[config.mk]
export PLATFORM = ihp-sg13g2
export DESIGN_NAME = arb_grant_sink
export DESIGN_NICKNAME = d
export VERILOG_FILES = /design/src/rtl/arb_pkg.sv /design/src/rtl/arb_sync_fifo.sv /design/src/rtl/arb_grant_sink.sv
export SDC_FILE = /design/constraint.sdc
export NUM_CORES = 1
export LEC_CHECK = 0
export ABC_AREA = 1
export BUFFER_PORTS_ARGS = -buffer_cell sg13g2_buf_4
export CAP_MARGIN = 20
export CORE_MARGIN = 18
export CORE_UTILIZATION = 50
export CTS_BUF_LIST = sg13g2_buf_4
export DETAILED_ROUTE_END_ITERATION = 6
export PLACE_DENSITY = 0.71
export REMOVE_ABC_BUFFERS = 1
export SETUP_SLACK_MARGIN = 0.2
export SLEW_MARGIN = 20
export SYNTH_ARGS = -nofsm -noshare
export SYNTH_HDL_FRONTEND = slang
export SYNTH_HIERARCHICAL = 1
export SYNTH_SLANG_ARGS = --single-unit
[constraint.sdc]
create_clock -name clk -period 2.9 [get_ports clk]
set_input_delay 0.29 -clock clk [delete_from_list [all_inputs] [get_ports clk]]
set_output_delay 0.29 -clock clk [all_outputs]
set_load 0.005 [all_outputs]
[src/rtl/arb_pkg.sv]
// Shared types and constants for the arbiter grant sink.
package arb_pkg;

    typedef enum logic {IDLE = 1'b0, HOLD = 1'b1} sink_state_t;

    localparam int CNT_W = 16;

endpackage

[src/rtl/arb_sync_fifo.sv]
// Synchronous show-ahead FIFO with extended-pointer full/empty detection.
module arb_sync_fifo #(
    parameter int WIDTH = 9,
    parameter int DEPTH = 4
) (
    input  logic                     clk,
    input  logic                     rst,
    input  logic                     push,
    input  logic [WIDTH-1:0]         push_data,
    input  logic                     pop,
    output logic [WIDTH-1:0]         pop_data,
    output logic                     full,
    output logic                     empty,
    output logic [$clog2(DEPTH):0]   count
);

    localparam int AW = $clog2(DEPTH);

    logic [AW:0]      wr_ptr;
    logic [AW:0]      rd_ptr;
    logic [WIDTH-1:0] mem [DEPTH];
    logic             push_ok;
    logic             pop_ok;

    assign full    = (wr_ptr[AW] != rd_ptr[AW]) && (wr_ptr[AW-1:0] == rd_ptr[AW-1:0]);
    assign empty   = (wr_ptr == rd_ptr);
    assign count   = wr_ptr - rd_ptr;
    assign push_ok = push && !full;
    assign pop_ok  = pop && !empty;

    // Head reads as zero when empty so stale entries never leak out.
    assign pop_data = empty ? '0 : mem[rd_ptr[AW-1:0]];

    always_ff @(posedge clk or posedge rst) begin
        if (rst) begin
            wr_ptr <= '0;
            rd_ptr <= '0;
        end else begin
            if (push_ok) wr_ptr <= wr_ptr + 1'b1;
            if (pop_ok)  rd_ptr <= rd_ptr + 1'b1;
        end
    end

    always_ff @(posedge clk) begin
        if (push_ok) mem[wr_ptr[AW-1:0]] <= push_data;
    end

endmodule

[src/rtl/arb_grant_sink.sv]
// Four-phase grant consumer: synchronises req, acks, and queues {sel,data} in a FIFO.
// Optional per-channel grant counters are built when ARB_GRANT_CNT_EN is defined.
module arb_grant_sink
    import arb_pkg::*;
#(
    parameter int DATA_W      = 8,
    parameter int DEPTH       = 4,
    parameter int SYNC_STAGES = 2
) (
    input  logic                     clk,
    input  logic                     rst,
    input  logic                     req_in,
    input  logic                     sel_in,
    input  logic [DATA_W-1:0]        data_in,
    output logic                     ack_out,
    output logic                     out_valid,
    input  logic                     out_ready,
    output logic                     out_sel,
    output logic [DATA_W-1:0]        out_data,
    output logic [$clog2(DEPTH):0]   fifo_count
`ifdef ARB_GRANT_CNT_EN
    ,
    input  logic                     cnt_clr,
    output logic [CNT_W-1:0]         grant_cnt0,
    output logic [CNT_W-1:0]         grant_cnt1
`endif
);

    logic [SYNC_STAGES-1:0] sync_q;
    logic                   req_s;
    sink_state_t            state;
    logic                   push;
    logic                   fifo_full;
    logic                   fifo_empty;
    logic [DATA_W:0]        head;

    assign req_s = sync_q[SYNC_STAGES-1];

    always_ff @(posedge clk or posedge rst) begin
        if (rst) sync_q <= '0;
        else     sync_q <= {sync_q[SYNC_STAGES-2:0], req_in};
    end

    // A full FIFO simply withholds the ack; the request is retried every cycle.
    assign push = (state == IDLE) && req_s && !fifo_full;

    always_ff @(posedge clk or posedge rst) begin
        if (rst) begin
            state   <= IDLE;
            ack_out <= 1'b0;
        end else begin
            case (state)
                IDLE: begin
                    ack_out <= 1'b0;
                    if (push) begin
                        state   <= HOLD;
                        ack_out <= 1'b1;
                    end
                end
                HOLD: begin
                    if (!req_s) begin
                        state   <= IDLE;
                        ack_out <= 1'b0;
                    end
                end
                default: begin
                    state   <= IDLE;
                    ack_out <= 1'b0;
                end
            endcase
        end
    end

    arb_sync_fifo #(
        .WIDTH (DATA_W + 1),
        .DEPTH (DEPTH)
    ) u_fifo (
        .clk       (clk),
        .rst       (rst),
        .push      (push),
        .push_data ({sel_in, data_in}),
        .pop       (out_ready),
        .pop_data  (head),
        .full      (fifo_full),
        .empty     (fifo_empty),
        .count     (fifo_count)
    );

    assign out_valid = !fifo_empty;
    assign out_sel   = head[DATA_W];
    assign out_data  = head[DATA_W-1:0];

`ifdef ARB_GRANT_CNT_EN
    // Clear has priority over a coincident push; counters stick at all-ones.
    always_ff @(posedge clk or posedge rst) begin
        if (rst) begin
            grant_cnt0 <= '0;
            grant_cnt1 <= '0;
        end else if (cnt_clr) begin
            grant_cnt0 <= '0;
            grant_cnt1 <= '0;
        end else if (push) begin
            if (!sel_in && (grant_cnt0 != '1)) grant_cnt0 <= grant_cnt0 + 1'b1;
            if ( sel_in && (grant_cnt1 != '1)) grant_cnt1 <= grant_cnt1 + 1'b1;
        end
    end
`endif

endmodule

[ihp-sg13g2_excerpts/config.mk]
# From ihp-sg13g2/config.mk (excerpt)
# A value set with ?= is a default, which the design's own settings replace.
export DONT_USE_CELLS += \
sg13g2_lgcp_1 \
sg13g2_sighold \
sg13g2_slgcp_1 \
sg13g2_dfrbp_2
export CORE_MARGIN ?= 17.5
export PLACE_DENSITY ?= 0.65
export MIN_ROUTING_LAYER    ?= Metal2
export MAX_ROUTING_LAYER    ?= Metal5
[ihp-sg13g2_excerpts/tech.lef]
# From ihp-sg13g2/lef/sg13g2_tech.lef (excerpt)
LAYER Metal2
  TYPE ROUTING ;
  DIRECTION VERTICAL ;
  PITCH 0.48 ;
  WIDTH 0.20 ;
END Metal2
LAYER Metal3
  TYPE ROUTING ;
  DIRECTION HORIZONTAL ;
  PITCH 0.42 ;
  WIDTH 0.20 ;
END Metal3
LAYER Metal4
  TYPE ROUTING ;
  DIRECTION VERTICAL ;
  PITCH 0.48 ;
  WIDTH 0.20 ;
END Metal4
LAYER Metal5
  TYPE ROUTING ;
  DIRECTION HORIZONTAL ;
  PITCH 0.42 ;
  WIDTH 0.20 ;
END Metal5
# From ihp-sg13g2/lef/sg13g2_stdcell.lef (excerpt)
SITE CoreSite
  CLASS CORE ;
  SIZE 0.48 BY 3.78 ;
END CoreSite
[ihp-sg13g2_excerpts/setRC.tcl]
# From ihp-sg13g2/setRC.tcl (excerpt)
# kohm/um and pF/um, for estimates until the routed wires are extracted.
set_layer_rc -layer Metal2 -resistance 2.53519E-03 -capacitance 1.69121E-04
set_layer_rc -layer Metal3 -resistance 1.54329E-03 -capacitance 1.82832E-04
set_layer_rc -layer Metal4 -resistance 6.31424E-04 -capacitance 1.66454E-04
set_layer_rc -layer Metal5 -resistance 6.84051E-04 -capacitance 8.57431E-05
set_wire_rc -signal -resistance 2.07259E-03 -capacitance 1.73072E-04
set_wire_rc -clock -resistance 2.48603E-03 -capacitance 1.44812E-04
[ihp-sg13g2_excerpts/cells.lib]
/* Parts of the Liberty data used for synthesis and timing (excerpt, values as in the source).
   Cells: for some kinds of gate, the type with the most instances after synthesis of run 1. Some
   cells of the worst setup path after layout of run 1 are included. Delay tables are given for some
   arcs of that path. Everything else is left out. */
/* ihp-sg13g2/lib/sg13g2_stdcell_typ_1p20V_25C.lib */
library (sg13g2_stdcell_typ_1p20V_25C) {
  delay_model : table_lookup;
  capacitive_load_unit (1,pf);
  leakage_power_unit : "1pW";
  time_unit : "1ns";
  voltage_unit : "1V";
  nom_temperature : 25;
  nom_voltage : 1.2;
  operating_conditions (sg13g2_stdcell_typ_1p20V_25C) {
    process : 1;
    temperature : 25;
    voltage : 1.2;
  }
  lu_table_template (TIMING_DELAY_7x7ds1) {
    variable_1 : input_net_transition;
    variable_2 : total_output_net_capacitance;
  }
  cell (sg13g2_a221oi_1) {
    area : 14.5152;
    cell_leakage_power : 157.856;
    pin (Y) {
      direction : "output";
      function : "!((A1*A2)+(B1*B2)+C1)";
    }
    pin (A1) {
      direction : "input";
      capacitance : 0.00296655;
    }
    pin (A2) {
      direction : "input";
      capacitance : 0.00300247;
    }
    pin (B1) {
      direction : "input";
      capacitance : 0.00292453;
    }
    pin (B2) {
      direction : "input";
      capacitance : 0.00302059;
    }
    pin (C1) {
      direction : "input";
      capacitance : 0.0028559;
    }
  }
  cell (sg13g2_dfrbpq_1) {
    area : 48.9888;
    cell_leakage_power : 510.516;
    pin (Q) {
      direction : "output";
      function : "IQ";
      timing () {
        related_pin : "CLK";
        timing_sense : non_unate;
        timing_type : rising_edge;
        cell_rise (TIMING_DELAY_7x7ds1) {
          index_1 ("0.0186, 0.0966, 0.174, 0.3294, 0.6408, 1.263, 2.5074");
          index_2 ("0.001, 0.0234, 0.039, 0.0648, 0.108, 0.18, 0.3");
          values ( \
            "0.156312, 0.221556, 0.264872, 0.336742, 0.456284, 0.655461, 0.98727", \
            "0.193883, 0.259702, 0.303134, 0.374646, 0.494267, 0.693571, 1.02603", \
            "0.219552, 0.28525, 0.328671, 0.400172, 0.519756, 0.718981, 1.05283", \
            "0.258003, 0.323679, 0.367198, 0.438686, 0.558207, 0.75734, 1.0894", \
            "0.313349, 0.378983, 0.422406, 0.494019, 0.613563, 0.812697, 1.14462", \
            "0.389671, 0.455303, 0.498808, 0.570266, 0.689911, 0.889149, 1.22102", \
            "0.492522, 0.55849, 0.601935, 0.673454, 0.793027, 0.992345, 1.32417" \
          );
        }
      }
    }
    pin (CLK) {
      direction : "input";
      capacitance : 0.00276968;
    }
    pin (D) {
      direction : "input";
      capacitance : 0.00141962;
    }
    pin (RESET_B) {
      direction : "input";
      capacitance : 0.00508666;
    }
    ff (IQ,IQN) {
      clear : "RESET_B'";
      clocked_on : "CLK";
      next_state : "D";
    }
  }
  cell (sg13g2_inv_1) {
    area : 5.4432;
    cell_leakage_power : 63.0032;
    pin (Y) {
      direction : "output";
      function : "!(A)";
    }
    pin (A) {
      direction : "input";
      capacitance : 0.00286745;
    }
  }
  cell (sg13g2_nand2_1) {
    area : 7.2576;
    cell_leakage_power : 81.2456;
    pin (Y) {
      direction : "output";
      function : "!(A*B)";
      timing () {
        related_pin : "A";
        timing_sense : negative_unate;
        timing_type : combinational;
        cell_rise (TIMING_DELAY_7x7ds1) {
          index_1 ("0.0186, 0.0966, 0.174, 0.3294, 0.6408, 1.263, 2.5074");
          index_2 ("0.001, 0.0234, 0.039, 0.0648, 0.108, 0.18, 0.3");
          values ( \
            "0.022718, 0.0868603, 0.130096, 0.20142, 0.320847, 0.520133, 0.85146", \
            "0.0437056, 0.129513, 0.174291, 0.246105, 0.365471, 0.565524, 0.89649", \
            "0.0541793, 0.163308, 0.213434, 0.287968, 0.407899, 0.606988, 0.938816", \
            "0.0673349, 0.215685, 0.278617, 0.36541, 0.493274, 0.695091, 1.0268", \
            "0.0822709, 0.29173, 0.37664, 0.49014, 0.644312, 0.865312, 1.20561", \
            "0.0964593, 0.388683, 0.511224, 0.665425, 0.871485, 1.1448, 1.53076", \
            "0.10454, 0.507495, 0.681373, 0.905076, 1.19194, 1.56387, 2.05647" \
          );
        }
      }
    }
    pin (A) {
      direction : "input";
      capacitance : 0.00288593;
    }
    pin (B) {
      direction : "input";
      capacitance : 0.00297812;
    }
  }
  cell (sg13g2_nor2_1) {
    area : 7.2576;
    cell_leakage_power : 82.9235;
    pin (Y) {
      direction : "output";
      function : "!(A+B)";
    }
    pin (A) {
      direction : "input";
      capacitance : 0.00304068;
    }
    pin (B) {
      direction : "input";
      capacitance : 0.00291906;
    }
  }
}
---- Word-level counts from Yosys, hierarchy flattened ----
Memory sizes are Yosys's and may differ from the RTL's.
Cells that the tools add are included.
storage, ports and cells
  output and inout bits ................... 14
  input port bits ......................... 13
  bits in registers ....................... 10
  memory bits (writable) .................. 36
  memories ................................ 1
memory list
  name        depth  width  read ports  clocked after Yosys merged registers in  write ports  RTL line             text
  u_fifo.mem  4      9      1           0                                        1            arb_sync_fifo.sv:21  logic [WIDTH-1:0] mem [DEPTH];
operators by class
  reduce and logical (&&, ||, !) cells .... 7
  add/subtract/negate cells ............... 3
  equality and inequality tests ........... 4
  bitwise gates (word level) .............. 1
  mux-type cells .......................... 8
operator list
  kind                                                           count
  9-bit two-way mux                                              1
  3-bit by 1-bit adder with 3-bit output, second input constant  2
  1-bit logical AND                                              5
  1-bit two-way mux                                              5
  1-bit one-hot mux with 2 select lines                          2
  3-bit equality test                                            1
  3-bit subtractor                                               1
  2-bit equality test                                            1
  1-bit logical NOT                                              2
  2-bit inequality test, second input constant                   1
  1-bit inequality test                                          1
  1-bit NOT                                                      1

---- Depth between registers and ports, before layout ----
Gate-level depths: netlist of run 1.
  depth after elaboration ................. 7
  mapped depth ............................ 14
  mapped depth without buffers ............ 9

---- Cells and area by module ----
Netlist of run 1, hierarchy kept.
modules (own cells, without submodules)
  module          area an instance (um^2)  times used  cells an instance
  arb_sync_fifo   4,169.5                  1           261
  arb_grant_sink  268.5                    1           14

---- Worst setup path after synthesis of run 1 ----
No wires, ideal clock.
  path kind ............................... register to register
  start point ............................. register u_fifo.wr_ptr[1]
  end point ............................... memory u_fifo.mem[0][0]
  cell stages (with the launch flop) ...... 14
  required time ........................... 2.781 ns
  slack ................................... 1.405 ns
  setup time .............................. 0.119 ns
  arrival ................................. 1.375 ns
  period minus slack after synthesis ...... 1.495 ns
  buffers on the path ..................... 5
  cell sequence ........................... dfrbpq_1 > xnor2_1 > nand3_1 > buf_4 > buf_16 > buf_16 > inv_1 > inv_1 > nand3_1 > inv_1 > buf_1 > buf_2 > nand4_1 > nand2_1
between the ends
  cells in the longest elaborated chain, start to end .. 7
ends and longest elaborated chain
  what                                     RTL line              text
  start, declared                          arb_sync_fifo.sv:19   logic [AW:0] wr_ptr;
  start signal, assigned                   arb_sync_fifo.sv:39   if (push_ok) wr_ptr <= wr_ptr + 1'b1;
  2-bit equality test                      arb_sync_fifo.sv:25   assign full = (wr_ptr[AW] != rd_ptr[AW]) && (wr_ptr[AW-1:0] == rd_ptr[AW-1:0]);
  1-bit logical AND                        arb_sync_fifo.sv:25
  via fifo_full                            arb_grant_sink.sv:33  logic fifo_full;
  1-bit logical NOT                        arb_grant_sink.sv:45  assign push = (state == IDLE) && req_s && !fifo_full;
  1-bit logical AND                        arb_grant_sink.sv:45
  via push                                 arb_grant_sink.sv:32  logic push;
  1-bit logical AND                        arb_sync_fifo.sv:28   assign push_ok = push && !full;
  1-bit two-way mux                        arb_sync_fifo.sv:45   if (push_ok) mem[wr_ptr[AW-1:0]] <= push_data;
  1-bit two-way mux (implied by the code)  arb_sync_fifo.sv:45
  end, declared                            arb_sync_fifo.sv:21
The timed path passes the listed nets, and every way through them passes these cells.

---- Worst setup path in the final report of run 1 ----
  start point ............................. register u_fifo.rd_ptr[1]
  end point ............................... memory u_fifo.mem[3][1]
between the ends
  cells in the longest elaborated chain, start to end .. 7
ends and longest elaborated chain
  what                                     RTL line              text
  start, declared                          arb_sync_fifo.sv:20   logic [AW:0] rd_ptr;
  start signal, assigned                   arb_sync_fifo.sv:40   if (pop_ok) rd_ptr <= rd_ptr + 1'b1;
  2-bit equality test                      arb_sync_fifo.sv:25
  1-bit logical AND                        arb_sync_fifo.sv:25
  via fifo_full                            arb_grant_sink.sv:33
  1-bit logical NOT                        arb_grant_sink.sv:45
  1-bit logical AND                        arb_grant_sink.sv:45
  via push                                 arb_grant_sink.sv:32
  1-bit logical AND                        arb_sync_fifo.sv:28
  1-bit two-way mux                        arb_sync_fifo.sv:45
  1-bit two-way mux (implied by the code)  arb_sync_fifo.sv:45
The timed path passes the listed nets, and every way through them passes these cells.

---- Cells and area after synthesis of run 1, for the excerpt's cell types ----
instances and area
  cell              count  total area (um^2)
  nand2_1           81     587.9
  dfrbpq_1          46     2,253.5
  nor2_1            31     225.0
  inv_1             12     65.3
  a221oi_1          9      130.6
  other types (17)  96     1,175.7
  total             275    4,438.0

---- Cell delays on the worst setup path of the routed design of run 1 ----
With extracted wires. A load is pins plus wire; the timer also models wire resistance, so a delay can differ from the table's value at that load.
start of the path
  path kind ............................... register to register
  launch clock arrival .................... 0.2244 ns
arc by arc
  cell      pins      edge in and out  input wire delay (ns)  input transition (ns)  fanout  load (pF)  cell delay (ns)
  dfrbpq_1  CLK -> Q  rise -> rise     0.0000                 0.0433                 6       0.0350     0.2652
  xnor2_1   B -> Y    rise -> rise     0.0008                 0.1470                 4       0.0182     0.2031
  nand3_1   C -> Y    rise -> fall     0.0001                 0.1860                 7       0.0257     0.2676
  inv_1     A -> Y    fall -> rise     0.0003                 0.2408                 2       0.0072     0.0903
  inv_1     A -> Y    rise -> fall     0.0000                 0.0726                 1       0.0035     0.0413
  nand3_1   A -> Y    fall -> rise     0.0000                 0.0269                 2       0.0070     0.0458
  inv_1     A -> Y    rise -> fall     0.0000                 0.0510                 8       0.0342     0.1157
  buf_1     A -> X    fall -> fall     0.0004                 0.1116                 8       0.0292     0.1592
  buf_1     A -> X    fall -> fall     0.0002                 0.0968                 6       0.0232     0.1416
  nand3_1   B -> Y    fall -> rise     0.0002                 0.0789                 2       0.0075     0.0727
  buf_1     A -> X    rise -> rise     0.0001                 0.0560                 8       0.0355     0.1650
  nand2_1   A -> Y    rise -> fall     0.0002                 0.1500                 1       0.0060     0.0904
  nand2_1   A -> Y    fall -> rise     0.0001                 0.0661                 1       0.0037     0.0448
at the end point
  arrival ................................. 1.9296 ns
  required time ........................... 3.0084 ns
  slack ................................... 1.0788 ns

==> results of run 1 <==
[sequential cells by signal, summed over array words and instances, names as in the netlist]
name,flops
u_fifo/rd_ptr,3
sync_q,2
u_fifo/wr_ptr,3
u_fifo/mem,36
ack_out,1
state,1
[power breakdown]
group	switching, mW	internal (mW)
registers	0.130	1.27
logic	0.563	0.495
clock network	0.138	0.116
[cells in the final DEF, fill, tap and decap left out, drive strengths merged, types with 4 or more instances in the layout]
cell,count
nand2,81
tiehi,36
o21ai,4
xnor2,6
xor2,4
nor2,32
nand3,7
buf,60
dfrbpq,46
a221oi,9
nand4,36
nor3,9
inv,16
nor2b,4
[critical path: cells and delay by family (launching register included)]
kind	cells	cell delay, ns
flops	1	0.27
buf+inv	6	0.72
simple gates	5	0.52
xor+xnor	1	0.20
[final timing paths]
path	cells past startpoint	to	slack, ns
setup / recovery	12	u_fifo/mem[3][1]$_DFFE_PP_	1.08
hold / removal	1	sync_q[0]$_DFF_PP0_	0.15
setup reg to reg	12	u_fifo/mem[3][1]$_DFFE_PP_	1.08
hold reg to reg	0	sync_q[1]$_DFF_PP0_	0.20
max in group asynchronous	2	u_fifo/rd_ptr[1]$_DFFE_PP0P_	2.48
min in group asynchronous	2	state$_DFF_PP0_	0.34
[cell usage after synthesis]
master / count
nor3_1: 9
buf_16: 4
buf_4: 6
buf_1: 4
buf_8: 1
inv_4: 1
nor2b_1: 4
nor2_2: 1
xor2_1: 4
inv_1: 12
o21ai_1: 4
xnor2_1: 6
nand2_1: 81
tiehi: 1
nand3_1: 7
a21oi_1: 2
a221oi_1: 9
nor2_1: 31
buf_2: 5
inv_2: 1
nand4_1: 36
dfrbpq_1: 46
[layer usage]
metal   track usage  wire, microns  vias to the layer above  share of wire
Metal5            0              0                        -              0
Metal4      0.00110            137                        0          0.018
Metal3        0.109           3640                       27           0.47
Metal2        0.153           3900                      875           0.51
Metal1            -              -                     1077              -
[cells by family after synthesis]
logic type	count (synthesis)	share of synthesized area
buffers and inverters	34	0.101
flip-flops	46	0.508
AO/OA/AOI/OAI	15	0.0417
XOR/XNOR	10	0.0327
other	1	0.00164
AND/OR/NAND/NOR	169	0.315
[layout make-up]
cell class | count | area, sq um | share of cell area
sequential | 46 | 2250 | 0.448
multi-input combinational | 194 | 1730 | 0.344
timing repair buffer | 51 | 559 | 0.111
tie | 36 | 261 | 0.0520
clock buffer | 9 | 131 | 0.0260
inverter | 14 | 83.5 | 0.0166
clock inverter | 2 | 10.9 | 0.00217
==> results_dict.tcl, run 1 <==
set metrics [dict create \
    ios 27 \
    synth_seq_cells 46 \
    cts_buffers 9 \
    drt_wl_total_mm 7.68 \
    grt_setup_unrepaired "false" \
    routedWlPerCell_microns 21.8 \
    crit_type "flop to flop" \
    grt_max_degree 9 \
    dr.pass1.iters 4 \
    drc 0 \
    drt_iter0_drc 117 \
    critPathMaxStageDelay_ns 0.27 \
    fill_cells 481 \
    ant_nets 0 \
    startpoint "u_fifo/rd_ptr[1]$_DFFE_PP0P_" \
    hold_start "req_in" \
    cellLeakagePower_nw 237 \
    dieArea_sq_mm 0.0170 \
    power_density_mw_per_mm2 539 \
    final_layout_size_suffix_gt1_frac 0.108 \
    antenna_found_initial 0 \
    synth_warnings 4 \
    hold_class "primary input to flop" \
    totalPowerFinal_mw 2.71 \
    via_count 1979 \
    pre_cts_slack_ns 1.12 \
    clockRootBuffer "buf_4" \
    synth.area.top_cells "dfrbpq_1 (51%), nand2_1 (13%), nand4_1 (8.8%), nor2_1 (5.1%), buf_16 (4.1%)" \
    antennaDiodeCount 0 \
    chipWidth_microns 130 \
    finalHoldViolCount 0 \
    cp_slowest_cell "dfrbpq_1" \
    vias_per_cell 5.62 \
    cp_data_arrival_time_ns 1.93 \
    status "completed" \
    clock_sinks 46 \
    worst_pin_slew_ns 0.241 \
    place_congestion 0.462 \
    fin_ws_ns 1.08 \
    fmax_mhz 549 \
    cp_max_fo 8 \
    ir_worst_vdd_uv 4390 \
    design.core.area_sq_mm 0.00849 \
    final_core_util 0.592 \
    syn_area_sq_mm 0.00444 \
    whs_ns 0.150 \
    synth_top_area_cell "dfrbpq_1" \
    synth_cell_types 22 \
    fin_crit_sh 0.628 \
    dp_hpwl_mm 6.13 \
    initial_core_util 0.523 \
    cts_resized 0 \
    synth_top_area_share 0.508 \
    syn_to_final_growth_pct 13.2 \
    h-tree-depth 3 \
    period_needed_ns 1.82 \
    finalSetupTns_ns 0 \
    finalNetCount 365 \
    drv_cap 0 \
    insertion_delay_ns 0.23 \
    worstPathRequired_ns 3.01 \
    timing.rr.start "u_fifo/rd_ptr[1]$_DFFE_PP0P_" \
    die-height_microns 130 \
    synthCells 275 \
    clockBufferDepth 2 \
    hold_buffers 0 \
    n_tap_cell 0 \
    portBuffers 26 \
    drv_fanout 0 \
    finalInstanceArea_sq_mm 0.00503 \
    grt_overflow 0 \
    skew_ns 0.00480 \
    setup_viol 0 \
    syn_area_per_cell_sq_um 16.1 \
    end_kind "flop" \
    place_area_sq_mm 0.00488 \
    relSlewSlack 0.904 \
    grt_pass1_wl_mm 12.1 \
    path_cells "xnor2_1 -> nand3_1 -> inv_1 -> inv_1 -> nand3_1 -> inv_1 -> buf_1 -> buf_1 -> nand3_1 -> buf_1 -> nand2_1 -> nand2_1" \
    grt_pass1_vias 2048 \
    dp.cells 341 \
    yosysSeqAreaShare 0.508 \
    stdcell_count 352 \
    clk_pin_slew_worst_paths_ns 0.04 \
    num_rows 24 \
    grt_usage 0.0645 \
    cts_setup_buffers 0 \
    worst_setup_path_start_kind "flop" \
    cts_tree "built" \
    report.final.slew_viol_count 0 \
]
(Power assumes the default switching activity.)
==> run 2: changes to the inputs <==
clock period = 1.9 ns   (was 2.9 ns; I/O delays follow)
==> results_dict.tcl, run 2 (synthesized netlist as in run 1, its figures left out) <==
set metrics [dict create \
    p_int_mw 2.90 \
    clock_sinks 46 \
    drt_iter0_drc 167 \
    clockRootBuffer "buf_4" \
    hold_start "req_in" \
    r2r_setup_slack_ns 0.42 \
    final_core_util 0.602 \
    drv_fanout 0 \
    drv_cap 0 \
    via_count 2068 \
    dp.cells 345 \
    grt_setup_unrepaired "false" \
    portBuffers 26 \
    finalHoldViolCount 0 \
    r2r-end "u_fifo/mem[2][8]$_DFFE_PP_" \
    final_cell_mix "nand2_1 (81), dfrbpq_1 (45), nand4_1 (36), tiehi (36), buf_4 (35)" \
    drc 0 \
    holdPathEnd "sync_q[0]$_DFF_PP0_" \
    n_tap_cell 0 \
    grt_overflow 0 \
    drt_wl_total_mm 8.01 \
    worst_setup_path_start_kind "flop" \
    power_frac_seq 0.513 \
    hold_class "primary input to flop" \
    wl_metal4_microns 217 \
    finalNetCount 376 \
    status "completed" \
    relSlewSlack 0.907 \
    design.core.area_sq_mm 0.00849 \
    ios 27 \
    wl_metal2_mm 3.99 \
    whs_ns 0.0434 \
    antenna_found_initial 0 \
    setup_viol 0 \
    period_needed_ns 1.48 \
    end_kind "flop" \
    grt_pass1_wl_mm 13.0 \
    final_layout_size_suffix_gt1_frac 0.113 \
    finalSetupTns_ns 0 \
    place_congestion 0.467 \
    grt_max_degree 9 \
    place_area_sq_mm 0.00491 \
    clockBufferDepth 2 \
    timing.rr.start "u_fifo/wr_ptr[0]$_DFFE_PP0P_" \
    grt_pass1_vias 2141 \
    clock_power_share 0.092 \
    mostFrequentLayoutCell "nand2_1" \
    initial_core_util 0.523 \
    wl_metal3_mm 3.80 \
    num_rows 24 \
    syn_to_final_growth_pct 15.2 \
    cellLeakagePower_nw 231 \
    fmax_mhz 674 \
    hold_buffers 0 \
    clk_pin_slew_worst_paths_ns 0.05 \
    ir_worst_vdd_uv 6030 \
    fin_crit_sh 0.781 \
    routedWlPerCell_microns 22.1 \
    ant_nets 0 \
    crit_type "flop to flop" \
    dr.pass1.iters 4 \
    cp_max_fo 7 \
    skew_ns 0.00357 \
    power_density_mw_per_mm2 818 \
    largest_register_ffs 36 \
    insertion_delay_ns 0.23 \
    antennaDiodeCount 0 \
    stdcell_count 363 \
    grt_usage 0.0677 \
    cp_data_arrival_time_ns 1.60 \
    die-height_microns 130 \
    hold_path_depth 1 \
    h-tree-depth 3 \
    vias_per_cell 5.70 \
    report.final.slew_viol_count 0 \
    pre_cts_slack_ns 0.326 \
    fin_ws_ns 0.416 \
    pwr-share-comb 0.395 \
    cts_buffers 9 \
    r2r_cells 9 \
    worst_pin_slew_ns 0.234 \
    p_sw_frac 0.307 \
    cts_tree "built" \
    dieArea_sq_mm 0.0170 \
    power_switching_mw 1.29 \
    worstPathRequired_ns 2.02 \
    chipWidth_microns 130 \
    totalPowerFinal_mw 4.18 \
    dp_hpwl_mm 6.41 \
    finalInstanceArea_sq_mm 0.00511 \
]
## run 2: changes by cell type in the layout (fill, tap and decap cells not counted), sizes merged
cell | previous run | this run
buf | 60 | 71
## run 2: how the worst max path moves through the flow
stage / start / to / cells past startpoint
after floorplan: u_fifo/rd_ptr[1]$_DFFE_PP0P_ / u_fifo/mem[0][0]$_DFFE_PP_ / 9
after global placement: u_fifo/rd_ptr[1]$_DFFE_PP0P_ / u_fifo/mem[2][8]$_DFFE_PP_ / 9
after detailed placement: u_fifo/wr_ptr[1]$_DFFE_PP0P_ / u_fifo/mem[2][5]$_DFFE_PP_ / 9
after CTS: u_fifo/rd_ptr[1]$_DFFE_PP0P_ / u_fifo/mem[2][5]$_DFFE_PP_ / 9
after global routing: u_fifo/wr_ptr[1]$_DFFE_PP0P_ / u_fifo/mem[3][8]$_DFFE_PP_ / 11
final: u_fifo/wr_ptr[0]$_DFFE_PP0P_ / u_fifo/mem[2][8]$_DFFE_PP_ / 9
## run 2: routing by layer
metal   GRT usage  up-vias  part of all wire
Metal5          0        -                 0
Metal2      0.166      919              0.50
Metal3      0.112       46              0.47
Metal1          -     1103                 -
Metal4          0        0             0.027
## run 2: critical path, stage by stage, from the launching register on
cell and delay [ns]:
dfrbpq_1 0.27, xnor2_1 0.14, nand3_1 0.09, buf_1 0.13
buf_1 0.15, buf_1 0.17, nand3_1 0.17, buf_1 0.15
nand2_1 0.06, nand2_1 0.04
## run 2: area by class of cell
type | instances | area [sq um]
multi-input cells | 194 | 1730
clock inverters | 2 | 10.9
repair buffers | 62 | 642
clock buffers | 9 | 131
fillers | 475 | 3380
inverters | 14 | 83.5
tie cells | 36 | 261
flip-flops and latches | 46 | 2260
## run 2: power groups by stage
stage	clock [mW]	sequential (mW)	combinational (mW)
5_1_grt	0.433	2.19	1.88
2_1_floorplan	0	2.10	0.856
6_report	0.386	2.14	1.65
4_1_cts	0.401	2.14	1.65
3_5_place_dp	0	2.16	1.63
3_3_place_gp	0	2.14	1.61
## run 2: repair_timing
action                                  CTS  global route
endpoints found under the setup margin    0            28
setup buffers                             0             7
resized for setup                         0             3
